### src/rtl/ibuffer_warp_gen.sv
// ibuffer_warp_gen
// Per-warp instruction buffer sitting between the dual decode stage and the
// issue unit / operand collector. Holds DEPTH decoded instructions with an
// opaque payload, issues the head in order under scoreboard gating, tracks one
// outstanding memory instruction for per-thread replay, and retires EXIT.
//
// Three pointers walk a circular array (one extra wrap bit each):
//   wp  - next free slot for decode writes
//   rp  - oldest not-yet-issued entry (head)
//   irp - oldest still-resident entry; differs from rp only while a memory
//         instruction is outstanding awaiting completion feedback
//
// Ports
//   clk, rst                 clock, asynchronous active-high reset
//   if_pending, req_if       fetch throttling towards IF
//   wr_*_0 / wr_*_1          two decoded instructions per cycle (slot 0 older)
//   active_mask, drop, flush SIMT mask for writes, write suppression, discard
//   oc_full, scb_*           issue gating and scoreboard ID for the head
//   iss_*                    issue request/grant towards the IU
//   scb_alloc                head granted; scoreboard allocates scb_id
//   fb_*                     memory completion feedback for the irp entry
//   replay_done*             outstanding memory instruction fully served
//   exit_req, exit_grt       EXIT retirement handshake
//   occupancy, overflow_err  wp-irp, sticky write-overflow flag
module ibuffer_warp_gen #(
  parameter int NUM_THREADS = 8,
  parameter int DEPTH       = 4,
  parameter int PAYLOAD_W   = 64,
  parameter int SCB_ID_W    = 2,
  localparam int IDX_W      = $clog2(DEPTH),
  localparam int PTR_W      = IDX_W + 1
) (
  input  logic                   clk,
  input  logic                   rst,
  input  logic [1:0]             if_pending,
  output logic                   req_if,
  input  logic                   wr_valid_0,
  input  logic                   wr_valid_1,
  input  logic [PAYLOAD_W-1:0]   wr_payload_0,
  input  logic [PAYLOAD_W-1:0]   wr_payload_1,
  input  logic                   wr_mem_0,
  input  logic                   wr_mem_1,
  input  logic                   wr_exit_0,
  input  logic                   wr_exit_1,
  input  logic [NUM_THREADS-1:0] active_mask,
  input  logic                   drop,
  input  logic                   flush,
  input  logic                   oc_full,
  input  logic                   scb_block,
  input  logic                   scb_empty,
  input  logic [SCB_ID_W-1:0]    scb_id,
  output logic                   iss_req,
  input  logic                   iss_grt,
  output logic                   iss_replay,
  output logic [PAYLOAD_W-1:0]   iss_payload,
  output logic [NUM_THREADS-1:0] iss_mask,
  output logic [SCB_ID_W-1:0]    iss_scb_id,
  output logic                   scb_alloc,
  input  logic                   fb_pos_valid,
  input  logic [NUM_THREADS-1:0] fb_pos_mask,
  input  logic                   fb_zero_valid,
  output logic                   replay_done,
  output logic [SCB_ID_W-1:0]    replay_done_scb_id,
  output logic                   exit_req,
  input  logic                   exit_grt,
  output logic [PTR_W-1:0]       occupancy,
  output logic                   overflow_err
);

  // Control state
  logic [PTR_W-1:0] wp, rp, irp;
  logic [DEPTH-1:0] ent_valid, ent_replay, ent_mem, ent_exit;
  logic             ovf_q;

  // Data state (no reset needed: only read behind a valid bit)
  logic [NUM_THREADS-1:0] ent_mask    [DEPTH];
  logic [SCB_ID_W-1:0]    ent_scb     [DEPTH];
  logic [PAYLOAD_W-1:0]   ent_payload [DEPTH];

  logic [IDX_W-1:0] wp_idx, rp_idx, irp_idx, w1_idx, rpn_idx;
  logic [PTR_W-1:0] occ, rp_next, irp_next, wp_next, flush_cnt;
  logic [1:0]       n_wr;
  logic [PTR_W:0]   space;
  logic [PTR_W+1:0] demand;
  logic             do_write, wr_ovf;
  logic             irp_live, mask_next_nz, replay_cond, head_base, sel_replay;
  logic             head_grant, replay_grant, exit_fire, fb_done;
  logic [NUM_THREADS-1:0] mask_next;
  logic [DEPTH-1:0] flush_kill, valid_clr, valid_nxt, replay_nxt, mem_nxt, exit_nxt;

  assign wp_idx  = wp[IDX_W-1:0];
  assign rp_idx  = rp[IDX_W-1:0];
  assign irp_idx = irp[IDX_W-1:0];
  // Slot 1 lands right after slot 0, or at wp itself when slot 0 is empty.
  assign w1_idx  = wp_idx + IDX_W'(wr_valid_0);

  assign occ       = wp - irp;
  assign occupancy = occ;

  // Writes are all-or-nothing: a pair that does not fit is dropped entirely.
  assign n_wr     = (drop | flush) ? 2'd0 : ({1'b0, wr_valid_0} + {1'b0, wr_valid_1});
  assign space    = (PTR_W+1)'(DEPTH) - {1'b0, occ};
  assign wr_ovf   = {{(PTR_W-1){1'b0}}, n_wr} > space;
  assign do_write = (n_wr != 2'd0) && !wr_ovf;

  assign demand = {2'b00, occ} + (PTR_W+2)'(if_pending) + (PTR_W+2)'(n_wr);
  assign req_if = demand < (PTR_W+2)'(DEPTH);

  // Feedback always targets the outstanding memory entry at irp.
  assign irp_live     = (irp != rp) && ent_valid[irp_idx];
  assign mask_next    = fb_pos_valid ? (ent_mask[irp_idx] & ~fb_pos_mask) : ent_mask[irp_idx];
  assign mask_next_nz = |mask_next;
  assign fb_done      = irp_live & ~mask_next_nz;
  assign replay_cond  = ent_replay[irp_idx] | fb_zero_valid | (fb_pos_valid & mask_next_nz);

  assign head_base = ent_valid[rp_idx] & ~ent_exit[rp_idx] & ~scb_block & ~oc_full;

  // Replay has priority; with a memory op outstanding only non-mem heads may
  // issue, which keeps at most one memory instruction in flight.
  always_comb begin
    sel_replay = 1'b0;
    iss_req    = 1'b0;
    if (!irp_live) begin
      iss_req = head_base;
    end else if (replay_cond) begin
      sel_replay = 1'b1;
      iss_req    = ~oc_full;
    end else begin
      iss_req = head_base & ~ent_mem[rp_idx];
    end
  end

  assign iss_replay   = sel_replay;
  assign iss_payload  = sel_replay ? ent_payload[irp_idx] : ent_payload[rp_idx];
  // A replay carries only the threads still unserved, including this cycle's feedback.
  assign iss_mask     = sel_replay ? mask_next : ent_mask[rp_idx];
  assign iss_scb_id   = ent_scb[irp_idx];
  assign head_grant   = iss_req & iss_grt & ~sel_replay;
  assign replay_grant = iss_req & iss_grt & sel_replay;
  assign scb_alloc    = head_grant;

  assign replay_done        = fb_done;
  assign replay_done_scb_id = ent_scb[irp_idx];

  assign exit_req  = ent_valid[rp_idx] & ent_exit[rp_idx] & scb_empty & (irp == rp);
  assign exit_fire = exit_req & exit_grt;

  assign rp_next   = rp + PTR_W'(head_grant | exit_fire);
  assign rpn_idx   = rp_next[IDX_W-1:0];
  assign flush_cnt = wp - rp_next;

  // Entries in [rp_next, wp) are the not-yet-issued ones a flush discards.
  always_comb begin
    flush_kill = '0;
    for (int k = 0; k < DEPTH; k++) begin
      if (PTR_W'(k) < flush_cnt) begin
        flush_kill[rpn_idx + IDX_W'(k)] = 1'b1;
      end
    end
  end

  always_comb begin
    valid_clr  = ent_valid;
    replay_nxt = ent_replay;
    if (fb_done) begin
      valid_clr[irp_idx] = 1'b0;
    end else if (irp_live & (fb_pos_valid | fb_zero_valid)) begin
      replay_nxt[irp_idx] = 1'b1;
    end
    // A replay granted this cycle already carries this cycle's feedback mask.
    if (replay_grant) replay_nxt[irp_idx] = 1'b0;
    if (head_grant) begin
      replay_nxt[rp_idx] = 1'b0;
      // Memory entries stay resident until all threads are served.
      if (!ent_mem[rp_idx]) valid_clr[rp_idx] = 1'b0;
    end
    if (exit_fire) valid_clr[rp_idx] = 1'b0;

    valid_nxt = valid_clr;
    mem_nxt   = ent_mem;
    exit_nxt  = ent_exit;
    if (flush) begin
      valid_nxt = valid_clr & ~flush_kill;
    end else if (do_write) begin
      if (wr_valid_0) begin
        valid_nxt[wp_idx]  = 1'b1;
        replay_nxt[wp_idx] = 1'b0;
        mem_nxt[wp_idx]    = wr_mem_0;
        exit_nxt[wp_idx]   = wr_exit_0;
      end
      if (wr_valid_1) begin
        valid_nxt[w1_idx]  = 1'b1;
        replay_nxt[w1_idx] = 1'b0;
        mem_nxt[w1_idx]    = wr_mem_1;
        exit_nxt[w1_idx]   = wr_exit_1;
      end
    end
  end

  // irp catches up with the head once its entry has been released; a write
  // landing on an empty irp slot leaves irp == rp_next == rp anyway.
  assign irp_next = valid_clr[irp_idx] ? irp : rp_next;

  always_comb begin
    wp_next = wp;
    if (flush)         wp_next = rp_next;
    else if (do_write) wp_next = wp + PTR_W'(n_wr);
  end

  always_ff @(posedge clk or posedge rst) begin
    if (rst) begin
      wp         <= '0;
      rp         <= '0;
      irp        <= '0;
      ent_valid  <= '0;
      ent_replay <= '0;
      ent_mem    <= '0;
      ent_exit   <= '0;
      ovf_q      <= 1'b0;
    end else begin
      wp         <= wp_next;
      rp         <= rp_next;
      irp        <= irp_next;
      ent_valid  <= valid_nxt;
      ent_replay <= replay_nxt;
      ent_mem    <= mem_nxt;
      ent_exit   <= exit_nxt;
      if (wr_ovf) ovf_q <= 1'b1;
    end
  end

  assign overflow_err = ovf_q;

  always_ff @(posedge clk) begin
    if (irp_live) ent_mask[irp_idx] <= mask_next;
    if (head_grant) ent_scb[rp_idx] <= scb_id;
    if (do_write) begin
      if (wr_valid_0) begin
        ent_mask[wp_idx]    <= active_mask;
        ent_payload[wp_idx] <= wr_payload_0;
      end
      if (wr_valid_1) begin
        ent_mask[w1_idx]    <= active_mask;
        ent_payload[w1_idx] <= wr_payload_1;
      end
    end
  end

endmodule

### config.mk
export PLATFORM = ihp-sg13g2
export DESIGN_NAME = ibuffer_warp_gen
export DESIGN_NICKNAME = d
export VERILOG_FILES = /design/src/rtl/ibuffer_warp_gen.sv
export SDC_FILE = /design/constraint.sdc
export NUM_CORES = 1
export LEC_CHECK = 0
export ABC_CLOCK_PERIOD_IN_PS = 1700
export CORE_UTILIZATION = 40
export DETAILED_ROUTE_END_ITERATION = 7
export DONT_BUFFER_PORTS = 1
export PLACE_DENSITY = 0.68
export SLEW_MARGIN = 20
export SYNTH_ARGS = -nofsm -noshare
export SYNTH_HDL_FRONTEND = slang
export SYNTH_SLANG_ARGS = --single-unit
### constraint.sdc
create_clock -name clk -period 1.7 [get_ports clk]
set_input_delay 0.17 -clock clk [delete_from_list [all_inputs] [get_ports clk]]
set_output_delay 0.17 -clock clk [all_outputs]
set_load 0.01 [all_outputs]
=== Word-level counts from Yosys, hierarchy flattened ===
Memories as Yosys holds them, arrays and structs flattened.
Index checks and enable logic that the tools add are counted.

* Flip-flop bits (word level): 26
* Memory bits (writable): 296
* Input port bits: 165
* Output and inout bits: 86
* Word-level logic and storage cells: 193
* Memories: 3

* Add/sub/neg operators: 12
* Magnitude comparators: 22
* Eq/ne operators: 2
* Multiplexer cells: 84
* Bitwise logic cells: 47
* Reductions and logical operators: 15

{| class="wikitable"
|+ Memories
! name !! depth !! bits a word !! rd ports !! clocked after memory_dff !! wr ports !! line !! RTL
|-
| ent_payload || 4 || 64 || 2 || 0 || 2 || 78 || <nowiki>logic [PAYLOAD_W-1:0] ent_payload [DEPTH];</nowiki>
|-
| ent_mask || 4 || 8 || 2 || 0 || 3 || 76 || <nowiki>logic [NUM_THREADS-1:0] ent_mask [DEPTH];</nowiki>
|-
| ent_scb || 4 || 2 || 1 || 0 || 1 || 77 || <nowiki>logic [SCB_ID_W-1:0] ent_scb [DEPTH];</nowiki>
|}

{| class="wikitable"
|+ Operators by type and width
! cell !! count
|-
| $mux 4 || 32
|-
| $mux 64 || 1
|-
| $and 4x4->4 || 8
|-
| $mux 1 || 28
|-
| $lt 2x3->1 const B || 8
|-
| $or 4x4->4 || 6
|-
| $not 4->4 || 5
|-
| $bwmux 4 || 4
|-
| $demux 1 s2 || 8
|-
| $ge 2x1->1 const B || 8
|-
| $mux 8 || 2
|-
| $and 1x1->1 || 14
|-
| $bmux 1 s2 || 6
|-
| $logic_and 1x1->1 || 10
|-
| $and 8x8->8 || 1
|-
| $not 8->8 || 1
|-
| $reduce_or 8->1 || 1
|-
| $not 1->1 || 7
|-
| $lt 1x3->1 const A || 2
|-
| $lt 2x3->1 const A || 2
|-
| $mux 3 || 2
|-
| $sub 3x3->3 || 2
|-
| $add 4x2->5 || 1
|-
| $lt 5x3->1 const B || 1
|-
| other kinds (16) || 22
|}

=== Depth between registers and ports, before layout ===
Gate-level depths: netlist of the first run.

* Word-level depth: 27
* Gate-level depth with buffers: 15
* Depth with buffers taken out: 9

=== Worst setup path after synthesis of the first run ===
No wires, ideal clock.

* Path kind: register -> register
* Start: register irp[1]
* End: register irp[2]
* Arrival time: 1620 ps
* Required time: 1582 ps
* Path slack: -39 ps
* Stages on the path, launching flop included: 15
* Period minus slack after synthesis: 1739 ps
* Cells stage by stage: dfrbpq_1 buf_8 buf_16 buf_8 mux4_1 nor4_1 nand2_1 a221oi_1 buf_4 and2_1 buf_2 nand3b_1 a21oi_1 or2_1 mux2_1

* Elaborated cells on any way between the ends: 42

{| class="wikitable"
|+ RTL lines
! element !! line !! RTL
|-
| from (decl) || 71 || <nowiki>logic [PTR_W-1:0] wp, rp, irp;</nowiki>
|-
| from (signal assigned) || 223 || <nowiki>irp <= irp_next;</nowiki>
|-
| $mem_v2 4x8 || n/a ||
|-
| $and 8x8->8 || 111 || <nowiki>assign mask_next = fb_pos_valid ? (ent_mask[irp_idx] & ~fb_pos_mask) : ent_mask[irp_idx];</nowiki>
|-
| $mux 8 || 111 ||
|-
| $reduce_or 8->1 || 112 || <nowiki>assign mask_next_nz = |mask_next;</nowiki>
|-
| $not 1->1 || 113 || <nowiki>assign fb_done = irp_live & ~mask_next_nz;</nowiki>
|-
| $and 1x1->1 * || 113 ||
|-
| named net replay_done || 62 || <nowiki>output logic replay_done,</nowiki>
|-
| $mux 4 * || 165 || <nowiki>if (fb_done) begin</nowiki>
|-
| $and 4x4->4 (no line) || n/a ||
|-
| $mux 4 || 175 || <nowiki>if (!ent_mem[rp_idx]) valid_clr[rp_idx] = 1'b0;</nowiki>
|-
| $mux 4 * || 172 || <nowiki>if (head_grant) begin</nowiki>
|-
| $and 4x4->4 (no line) || n/a ||
|-
| $mux 4 * || 177 || <nowiki>if (exit_fire) valid_clr[rp_idx] = 1'b0;</nowiki>
|-
| $bmux 1 s2 * || 202 || <nowiki>assign irp_next = valid_clr[irp_idx] ? irp : rp_next;</nowiki>
|-
| $mux 1 (implied by the code) * || 202 ||
|}

The timed path passes the listed nets; every way through them passes the cells marked *. The select of a mux whose other input is x is not followed.
A chain may end at the register's enable or synchronous reset.

=== Worst setup path after layout of the first run ===
* Start: register irp[1]
* End: output port iss_payload[61]

* Cells in the longest elaborated chain, start to end: 9
* Elaborated cells on any way between the ends: 17

{| class="wikitable"
|+ RTL lines
! element !! line !! RTL
|-
| $mem_v2 4x8 || n/a ||
|-
| $and 8x8->8 || 111 ||
|-
| $mux 8 || 111 ||
|-
| $reduce_or 8->1 || 112 ||
|-
| $and 1x1->1 || 114 || <nowiki>assign replay_cond = ent_replay[irp_idx] | fb_zero_valid | (fb_pos_valid & mask_next_nz);</nowiki>
|-
| $or 1x1->1 || 114 ||
|-
| $mux 1 || 125 || <nowiki>end else if (replay_cond) begin</nowiki>
|-
| $mux 1 || 123 || <nowiki>if (!irp_live) begin</nowiki>
|-
| $mux 64 * || 134 || <nowiki>assign iss_payload = sel_replay ? ent_payload[irp_idx] : ent_payload[rp_idx];</nowiki>
|-
| to (decl) || 55 || <nowiki>output logic [PAYLOAD_W-1:0] iss_payload,</nowiki>
|}

Every way passes the cells marked *; elsewhere a longest branch is shown, timed or not. The select of a mux whose other input is x is not followed.

==> results.txt, run 1 <==
DRT Pass-1 Iters -> 5
die area -> 118000 µm²
most frequent CP cell -> buf_8
PD cells -> 826 nW/µm²
Worst-Margin Slew -> 0.370 ns
crit start category -> flop
post-route minimum period -> 2.02 ns
violated checks -> negative setup slack
global-route wire length before repair -> 154000 µm
Worst Setup End Kind -> output pin
area leader, netlist -> dfrbpq_1
Max Clk Rate -> 0.495 GHz
area grow syn2layout -> 33.7%
Seq cells post-synth -> 322
Placed Cells -> 2739
Power, Total -> 0.0422 W
H-tree depth -> 3
vias in the first global route -> 19400
Tap Count -> 0
clock buffer depth -> 3
final setup TNS -> -41.13 ns
routability congestion estimate -> 0.520
fin crit share -> 1.19
Top FF cell, synth -> dfrbpq_1
Worst Path Max Fanout -> 8
initial antenna violation count -> 0
Metal2 Routed Length -> 54900 µm
Post-Synthesis Cells -> 2252
Die W -> 344 µm
Worst path slowest cell -> dfrbpq_2
CP Cell Sequence -> buf_8, buf_16, mux2_1, a22oi_1, nand3_1, a21o_1, a21oi_2, nor2_2, buf_8, buf_8, buf_4, mux2_1
Top Layer Used -> Metal5
Max Cap Violations -> 0
final worst setup slack -> -0.321 ns
Synth Warn # -> 1
Synth cell types -> 36
Skew-Pair Late Insertion Delay -> 0.29 ns
Root Driver -> buf_16
RSZ-0062 raised after global routing -> true
final antenna diode count -> 0
Layout Nets -> 3164
DR WL/cell -> 36.2 µm
Final ANT Viol Nets -> 0
Final Skew -> 0.0168 ns
final setup vio count -> 384
die height -> 344 µm
Remaining DRCs -> 0
CP peak stage delay -> 0.20 ns
Lkg Pwr -> 3190 nW
Syn Std Cell Area -> 38200 µm²
WP data arrival -> 1.85 ns
DPL Wire Length -> 77600 µm
clk slew on worst S/H paths -> 0.03 ns
vias after detailed routing -> 20200
Metal3 WL post-DR -> 46600 µm
Area contributors post-synth -> dfrbpq_1 41%, mux4_1 15%, o21ai_1 7.1%
Final Max Slew Viols -> 0
sequential fraction of the synthesis area -> 0.413
Core Area -> 94500 µm²
row count -> 81
CTS tree -> built
most numerous cell in the Yosys netlist -> dfrbpq_1
min-delay worst type -> in2reg
outcome -> finished with violations
share of layout cells above drive strength 1 -> 0.151
max-fanout violation count -> 0
PortBufs -> 0
GRT Overall Usage -> 0.112
Clock Sinks -> 322
CTS buffer count -> 50
drt via density -> 6.73
drt total wl -> 109000 µm
fin cells -> 3005
worst slack, placed -> -0.340 ns
Fillers -> 4910
share of the synthesized area in the top cell type -> 0.413
IO Count -> 251
Max VDD drop -> 29.4 mV
Fin. Hold Viols -> 0
1st-iter DRT viols -> 1770
hold slack final -> 0.0477 ns
top post-synthesis cells by count -> 322 x dfrbpq_1, 298 x o21ai_1, 231 x inv_1
GRT overflow -> 0
Metal4 routed WL -> 7110 µm
Avg Inst Size Synth -> 17.0 µm²
critical path class -> reg2out
CP required -> 1.53 ns
Initial Util -> 0.404
max_slew headroom -> 0.852
largest net degree at the start of global routing -> 12
power breakdown:
part           switching (W)  internal, W  total (W)
sequential           0.00187       0.0148     0.0167
clock                0.00251      0.00495    0.00747
combinational        0.00831      0.00974     0.0180
total                 0.0127       0.0295     0.0422
registers in the layout, summed over array words and instances, names as in the netlist:
name          cells
wp                3
ent_replay        4
ent_exit          4
rp                3
ent_valid         4
ent_payload     256
ent_mem           4
irp               3
ent_mask         32
ent_scb           8
overflow_err      1
timing repair:
action | CTS | global route
hold endpoints to repair | 122 | 128
gates resized for setup | 209 | 154
hold buffers | 71 | 81
setup buffers | 36 | 26
endpoints found under the setup margin | 391 | 396
pin swaps | 36 | 66
final timing paths:
| check | start | endpoint | slack, ns | cells after the start |
|---|---|---|---|---|
| setup / recovery | irp[1] | iss_payload[61] | -0.32 | 12 |
| hold / removal | flush | ent_valid[2] | 0.05 | 2 |
| setup reg to reg | irp[1] | ent_valid[1] | -0.32 | 13 |
| hold reg to reg | ent_exit[0] | ent_exit[0] | 0.30 | 2 |
| max in group asynchronous | rst | ent_valid[1] | 1.19 | 2 |
| min in group asynchronous | rst | rp[0] | 0.16 | 1 |
worst max-delay path: cells and delay by family, from the launching register on:
| family | cells | cell delay [ns] |
|---|---|---|
| DFF | 1 | 0.20 |
| muxes | 2 | 0.33 |
| and+or+nand+nor | 2 | 0.20 |
| buffers and inverters | 5 | 0.47 |
| AOI/OAI and AO/OA | 3 | 0.35 |
cells by family (layout without fill, tap and decap cells):
kind of cell | count (synthesis) | after routing | share of synthesized area
mux | 245 | 245 | 0.195
flops | 322 | 322 | 0.413
other cells | 1 | 296 | 0.000190
simple gates | 547 | 547 | 0.125
xor+xnor | 17 | 17 | 0.00646
buf+inv | 448 | 906 | 0.0883
compound gates | 672 | 672 | 0.171
per-layer routing:
metal / track usage / vias to the layer above
Metal2: 0.277 / 9586
Metal1: - / 9577
Metal4: 0.00417 / 19
Metal3: 0.177 / 1045
Metal5: 0 / -
layout make-up:
| type | instances | area, µm² | area share |
|---|---|---|---|
| tie | 296 | 2150 | 0.0421 |
| multi-input combinational | 1481 | 19500 | 0.381 |
| clock buffer | 58 | 2630 | 0.0515 |
| timing repair buffer | 617 | 9750 | 0.191 |
| sequential | 322 | 15800 | 0.309 |
| inverter | 231 | 1290 | 0.0252 |
stage by stage:
step	utilization	cell area, µm²
finish	0.540	51100
global route	0.540	51100
CTS	0.513	48500
detailed placement	0.452	42700
global placement	0.452	42700
floorplan	-	40400
placed cells by master (no fill, tap or decap), types with 10 or more instances in the layout:
cell / Yosys / routed
buf_1: 143 / 204
a21o_1: 11 / 11
dlygate4sd3_1: 0 / 152
a21oi_2: 0 / 26
nor2_1: 116 / 84
xnor2_1: 12 / 12
dfrbpq_1: 322 / 320
and2_1: 40 / 38
or2_1: 139 / 139
mux4_1: 151 / 151
nor2b_1: 21 / 18
inv_1: 231 / 226
nand2_2: 2 / 14
nor3_1: 13 / 10
nor2_2: 3 / 35
o21ai_1: 298 / 298
a22oi_1: 211 / 211
a21oi_1: 146 / 120
mux2_1: 94 / 53
buf_16: 2 / 114
nand2_1: 39 / 27
mux2_2: 0 / 41
buf_8: 15 / 84
nand2b_1: 137 / 137
buf_2: 36 / 90
nand3_1: 14 / 14
tiehi: 1 / 296
buf_4: 21 / 31
(Power assumes the default switching activity.)
==> run 2: changes to the inputs <==
Settings changed: CELL_PAD_IN_SITES_DETAIL_PLACEMENT set to 0, CELL_PAD_IN_SITES_GLOBAL_PLACEMENT set to 2, CORE_UTILIZATION 40 to 39, PLACE_DENSITY 0.68 to 0.88.
==> run 2 against run 1 <==
- the run still ends with negative setup slack unresolved
- register-to-register slack gained 0.06 ns
- die area grew 2.3%
- first-iteration DRC count shrank 20%
- worst hold slack gained 0.0043 ns
- design area shrank 2.1%
- clock-buffer cell count is the same
- global-route usage shrank 0.20 points
- cell count shrank 3.1%
==> results.txt, run 2 (synthesis results as in run 1) <==
fin cells -> 2912 (-3.1%)
clk slew on worst S/H paths -> 0.03 ns (about the same)
GRT Overall Usage -> 0.110 (-0.00195)
drt total wl -> 106000 µm (-2.4%)
routability congestion estimate -> 0.514 (-1.1%)
Max Cap Violations -> 0 (unchanged)
Worst-Margin Slew -> 0.431 ns (+0.0609 ns)
global-route wire length before repair -> 153000 µm (-0.46%)
DPL Wire Length -> 79300 µm (+2.3%)
largest net degree at the start of global routing -> 12 (unchanged)
H-tree depth -> 3 (unchanged)
Top delay family on crit path -> buffers and inverters
CP Cell Sequence -> buf_8, buf_16, mux2_1, a22oi_1, nand3_1, a21o_1, a21oi_2, nor2_2, buf_8, buf_16, buf_16, mux2_2
clock buffer depth -> 3 (unchanged)
DR WL/cell -> 36.4 µm (+0.70%)
CTS tree -> built
Final Skew -> 0.00927 ns (-0.00751 ns)
PD cells -> 841 nW/µm² (+1.8%)
die area -> 121000 µm² (+2.3%)
IO Count -> 251 (unchanged)
max FFs per register -> 256 (unchanged)
GRT overflow -> 0 (unchanged)
CTS buffer count -> 50 (unchanged)
Initial Util -> 0.394 (-0.00983)
die height -> 348 µm (+1.1%)
CP peak stage delay -> 0.21 ns (about the same)
Worst path slowest cell -> dfrbpq_2
final worst setup slack -> -0.324 ns (-0.00301 ns)
placed cell areas -> 42600 µm² (-0.35%)
final antenna diode count -> 0 (unchanged)
Worst Setup End Kind -> output pin
PortBufs -> 0 (unchanged)
Tap Count -> 0 (unchanged)
most frequent CP cell -> buf_16
Die W -> 348 µm (+1.1%)
crit path buf inv count -> 5 (unchanged)
row count -> 82 (+1.2%)
Skew-Pair Late Insertion Delay -> 0.29 ns (about the same)
RSZ-0062 raised after global routing -> true
Max Clk Rate -> 0.494 GHz (-0.15%)
area grow syn2layout -> 30.9%
Root Driver -> buf_16
post-route minimum period -> 2.02 ns (+0.00301 ns)
Lkg Pwr -> 3360 nW (+5.2%)
vias in the first global route -> 19000 (-2.3%)
outcome -> finished with violations
WP data arrival -> 1.85 ns (about the same)
share of layout cells above drive strength 1 -> 0.152 (+0.000371)
critical path class -> reg2out
Final ANT Viol Nets -> 0 (unchanged)
Remaining DRCs -> 0 (unchanged)
initial antenna violation count -> 0 (unchanged)
CP required -> 1.53 ns (about the same)
Fillers -> 5313 (+8.2%)
Post-Layout Inst Area -> 50000 µm² (-2.1%)
Final Max Slew Viols -> 0 (unchanged)
max_slew headroom -> 0.828 (-0.0243)
violated checks -> negative setup slack
Fin. Hold Viols -> 0 (unchanged)
max-fanout violation count -> 0 (unchanged)
Placed Cells -> 2737 (-0.073%)
fin crit share -> 1.19 (+0.00177)
Worst Path Max Fanout -> 8 (unchanged)
biggest registers after layout -> ent_payload (256), ent_mask (32), ent_scb (8)
most frequent cells in the layout -> 319 x dfrbpq_1, 298 x o21ai_1, 296 x tiehi, 228 x inv_1, 211 x a22oi_1
min-delay worst type -> in2reg
Layout Nets -> 3071 (-2.9%)
drt via density -> 6.66 (-1.1%)
commonest non-fill, non-tap cell in the layout -> dfrbpq_1
Core Area -> 96900 µm² (+2.5%)
final setup TNS -> -48.75 ns (-7.62 ns)
1st-iter DRT viols -> 1411 (-20%)
crit start category -> flop
final setup vio count -> 392 (+2.1%)
Max VDD drop -> 15.2 mV (-48%)
vias after detailed routing -> 19400 (-4.2%)
Reg with most FFs -> ent_payload
Clock Sinks -> 322 (unchanged)
DRT Pass-1 Iters -> 5 (unchanged)
[run 2: cell types whose count changed in the layout (fill, tap and decap cells not counted), sizes merged]
| cell | delta |
|---|---|
| buf | -1 |
| dlygate4sd3 | -92 |
[run 2: cell type report]
| class | count | area [µm²] | area share |
|---|---|---|---|
| inverters | 231 | 1280 | 0.0256 |
| flip-flops and latches | 322 | 15800 | 0.316 |
| clock buffers | 58 | 2630 | 0.0526 |
| repair buffers | 524 | 8700 | 0.174 |
| tie cells | 296 | 2150 | 0.0430 |
| multi-input cells | 1481 | 19400 | 0.389 |
[run 2: metrics by stage]
stage / utilization / setup slack, ns / total power, W / hold WS (ns)
after detailed placement: 0.440 / -0.344 / 0.0323 / 0.265
after global routing: 0.516 / -0.495 / 0.0440 / 0.000756
after global placement: 0.440 / -0.322 / 0.0320 / 0.266
after CTS: 0.487 / -0.350 / 0.0407 / 0.000201
after floorplan: - / -0.0214 / 0.0274 / 0.263
final: 0.516 / -0.324 / 0.0420 / 0.0519
[run 2: routing by layer]
| metal | up-vias | global-route usage | wire length, µm |
|---|---|---|---|
| Metal5 | - | 0 | 183 |
| Metal4 | 18 | 0.00466 | 5200 |
| Metal3 | 756 | 0.175 | 46500 |
| Metal2 | 9204 | 0.271 | 54200 |
| Metal1 | 9408 | - | - |
[run 2: power breakdown]
group / total [W] / switching (W) / internal (W)
Combinational: 0.0180 / 0.00819 / 0.00978
Clock: 0.00746 / 0.00250 / 0.00496
Sequential: 0.0166 / 0.00180 / 0.0148
Total: 0.0420 / 0.0125 / 0.0295
[run 2: what timing repair did]
item	4_1_cts	5_1_grt
pin swaps	16	108
endpoints found under the setup margin	398	399
gates resized for setup	143	250
hold buffers	59	1
hold endpoints to repair	113	1
setup buffers	27	40
[run 2: worst paths after layout]
path                                      end  cells past startpoint             start  slack [ns]
min in group asynchronous               rp[2]                      1               rst        0.12
max                           iss_payload[48]                     12            irp[1]       -0.32
min                        ent_payload[3][36]                      2  wr_payload_0[36]        0.05
max in group asynchronous              irp[2]                      2               rst        1.27
max reg2reg                            irp[2]                     13            irp[1]       -0.26
min reg2reg                       ent_exit[0]                      2       ent_exit[0]        0.30
[run 2: worst reg2reg max path, delay by kind of cell, from the launching register on]
family	cells	stage delay, ns
simple gates	5	0.60
buf+inv	4	0.42
mux	2	0.39
compound gates	2	0.21
flops	1	0.21
==> run 3: changes to the inputs <==
Settings changed: REMOVE_ABC_BUFFERS set to 1.
==> run 3 against run 2 <==
- the flow still finishes with violations (negative setup slack)
- global-route usage fell by 0.25 points
- non-clock buffer count decreased by 25
- wire length decreased by 2.8%
==> results.txt, run 3 (synthesis results as in run 1) <==
outcome -> finished with violations
final setup vio count -> 357 (-8.9%)
largest net degree at the start of global routing -> 12 (unchanged)
most frequent cells in the layout -> 320 x dfrbpq_1, 298 x o21ai_1, 296 x tiehi, 255 x buf_1, 228 x inv_1
Worst Setup End Kind -> output pin
Hold Crit Start -> wr_payload_0[40]
placed cell areas -> 43200 µm² (+1.5%)
DR WL/cell -> 35.7 µm (-2.0%)
1st-iter DRT viols -> 1181 (-16%)
grt Metal3 use -> 0.181 (+0.00631)
final setup TNS -> -36.29 ns (+12.46 ns)
DPL Wire Length -> 80700 µm (+1.7%)
CTS buffer count -> 50 (unchanged)
Crit. Startpoint -> irp[1]
Reg with most FFs -> ent_payload
IO Count -> 251 (unchanged)
Worst Path Max Fanout -> 8 (unchanged)
Core Area -> 96900 µm² (unchanged)
Placed Cells -> 2774 (+1.4%)
end of the critical path -> iss_payload[53]
Metal2 usage -> 0.256 (-0.0150)
final antenna diode count -> 0 (unchanged)
Max VDD drop -> 25.5 mV (+68%)
routing usage on Metal4 -> 0.000731 (-0.00393)
fin cells -> 2887 (-0.86%)
vias after detailed routing -> 18900 (-2.3%)
Max Clk Rate -> 0.488 GHz (-1.2%)
Final Max Slew Viols -> 0 (unchanged)
drt total wl -> 103000 µm (-2.8%)
global-route wire length before repair -> 150000 µm (-1.9%)
max-fanout violation count -> 0 (unchanged)
area grow syn2layout -> 24.0%
GRT overflow -> 0 (unchanged)
post-route minimum period -> 2.05 ns (+0.0244 ns)
vias in the first global route -> 18900 (-0.59%)
Fillers -> 5482 (+3.2%)
Clock Sinks -> 322 (unchanged)
WP data arrival -> 1.88 ns (+0.03 ns)
PD cells -> 869 nW/µm² (+3.4%)
grt peak-use layer -> Metal2
Die W -> 348 µm (unchanged)
violated checks -> negative setup slack
CP required -> 1.53 ns (about the same)
H-tree depth -> 3 (unchanged)
Remaining DRCs -> 0 (unchanged)
initial antenna violation count -> 0 (unchanged)
Layout Nets -> 3046 (-0.81%)
drt via density -> 6.56 (-1.5%)
GRT Overall Usage -> 0.108 (-0.00245)
biggest registers after layout -> ent_payload (256), ent_mask (32), ent_scb (8)
DRT Pass-1 Iters -> 5 (unchanged)
critical path class -> reg2out
routability congestion estimate -> 0.523 (+1.9%)
clk slew on worst S/H paths -> 0.03 ns (about the same)
Tap Count -> 0 (unchanged)
Reg2Reg Depth -> 14 (+1)
clock buffer depth -> 3 (unchanged)
fin crit share -> 1.21 (+0.0144)
min-delay worst type -> in2reg
Root Driver -> buf_16
hold slack final -> 0.0537 ns (+0.00172 ns)
RSZ-0062 raised after global routing -> true
Final ANT Viol Nets -> 0 (unchanged)
FF-to-FF Start -> irp[1]
die area -> 121000 µm² (unchanged)
Final Skew -> 0.00581 ns (-0.00346 ns)
Max Cap Violations -> 0 (unchanged)
commonest non-fill, non-tap cell in the layout -> dfrbpq_1
R2R Path End -> ent_valid[2]
crit start category -> flop
Worst R2R Setup Slack -> -0.24 ns (+0.02 ns)
share of layout cells above drive strength 1 -> 0.119 (-0.0330)
CTS tree -> built
PortBufs -> 0 (unchanged)
final core utilization -> 0.489 (-0.0272)
Post-Layout Inst Area -> 47300 µm² (-5.3%)
final worst setup slack -> -0.349 ns (-0.0244 ns)
Skew-Pair Late Insertion Delay -> 0.28 ns (about the same)
max_slew headroom -> 0.850 (+0.0218)
max FFs per register -> 256 (unchanged)
Worst-Margin Slew -> 0.377 ns (-0.0546 ns)
die height -> 348 µm (unchanged)
row count -> 82 (unchanged)
Lkg Pwr -> 3450 nW (+2.7%)
Initial Util -> 0.394 (unchanged)
Fin. Hold Viols -> 0 (unchanged)
-- run 3: cell types whose count changed in the layout (fill, tap and decap cells not counted), moves of 20 or more --
cell	before	now
buf_8	95	75
nor2_1	80	114
dlygate4sd3_1	60	24
buf_4	21	47
a21oi_1	120	143
buf_1	206	255
nor2_2	39	5
a21oi_2	26	3
buf_16	124	79
-- run 3: area by class of cell --
cell class | count | area, µm² | area share
Clock buffer | 58 | 2630 | 0.0556
Inverter | 231 | 1270 | 0.0268
Timing Repair Buffer | 499 | 6340 | 0.134
Sequential cell | 322 | 15800 | 0.333
Tie cell | 296 | 2150 | 0.0454
Multi-Input combinational cell | 1481 | 19200 | 0.405
-- run 3: worst min path at each step --
| stage | slack, ns | end | cells past startpoint |
|---|---|---|---|
| after global placement | 0.26 | wp[0] | 1 |
| after CTS | 0.0001 | ent_payload[3][40] | 2 |
| after detailed placement | 0.27 | wp[0] | 1 |
| after global routing | 0.001 | ent_payload[0][14] | 2 |
| final | 0.05 | ent_payload[3][40] | 2 |
| after floorplan | 0.25 | wp[0] | 1 |
-- run 3: report_power, final --
| part | switching, W | total, W | internal [W] |
|---|---|---|---|
| Clock | 0.00250 | 0.00746 | 0.00496 |
| Combinational | 0.00796 | 0.0171 | 0.00909 |
| Sequential | 0.00184 | 0.0166 | 0.0148 |
-- run 3: timing repair --
action                     4_1_cts  5_1_grt
hold endpoints to repair        56        1
setup buffers                   14       25
setup endpoints to repair      398      399
resized for setup               70       90
pin swaps                        6       17
gates cloned                     0        0
hold buffers                    23        1
-- run 3: through the flow --
stage | setup slack (ns) | total power, W
6_report | -0.349 | 0.0411
5_1_grt | -0.476 | 0.0431
4_1_cts | -0.416 | 0.0408
3_5_place_dp | -0.584 | 0.0327
3_3_place_gp | -0.285 | 0.0323
2_1_floorplan | -10.63 | 0.0291
-- run 3: routing by layer --
layer	vias to the layer above	routed length (µm)
Metal1	9357	-
Metal2	8959	51300
Metal3	611	48200
Metal4	4	3590
Metal5	-	51
-- run 3: worst max-delay path, cell delays in order, from the launching register on --
cell      delay, ns
dfrbpq_2       0.24
buf_8          0.12
mux4_1         0.23
nand2b_1       0.05
nand4_1        0.12
buf_2          0.12
a21o_1         0.12
a21oi_2        0.07
nor2_2         0.06
buf_8          0.11
buf_8          0.09
mux2_2         0.17
buf_8          0.09
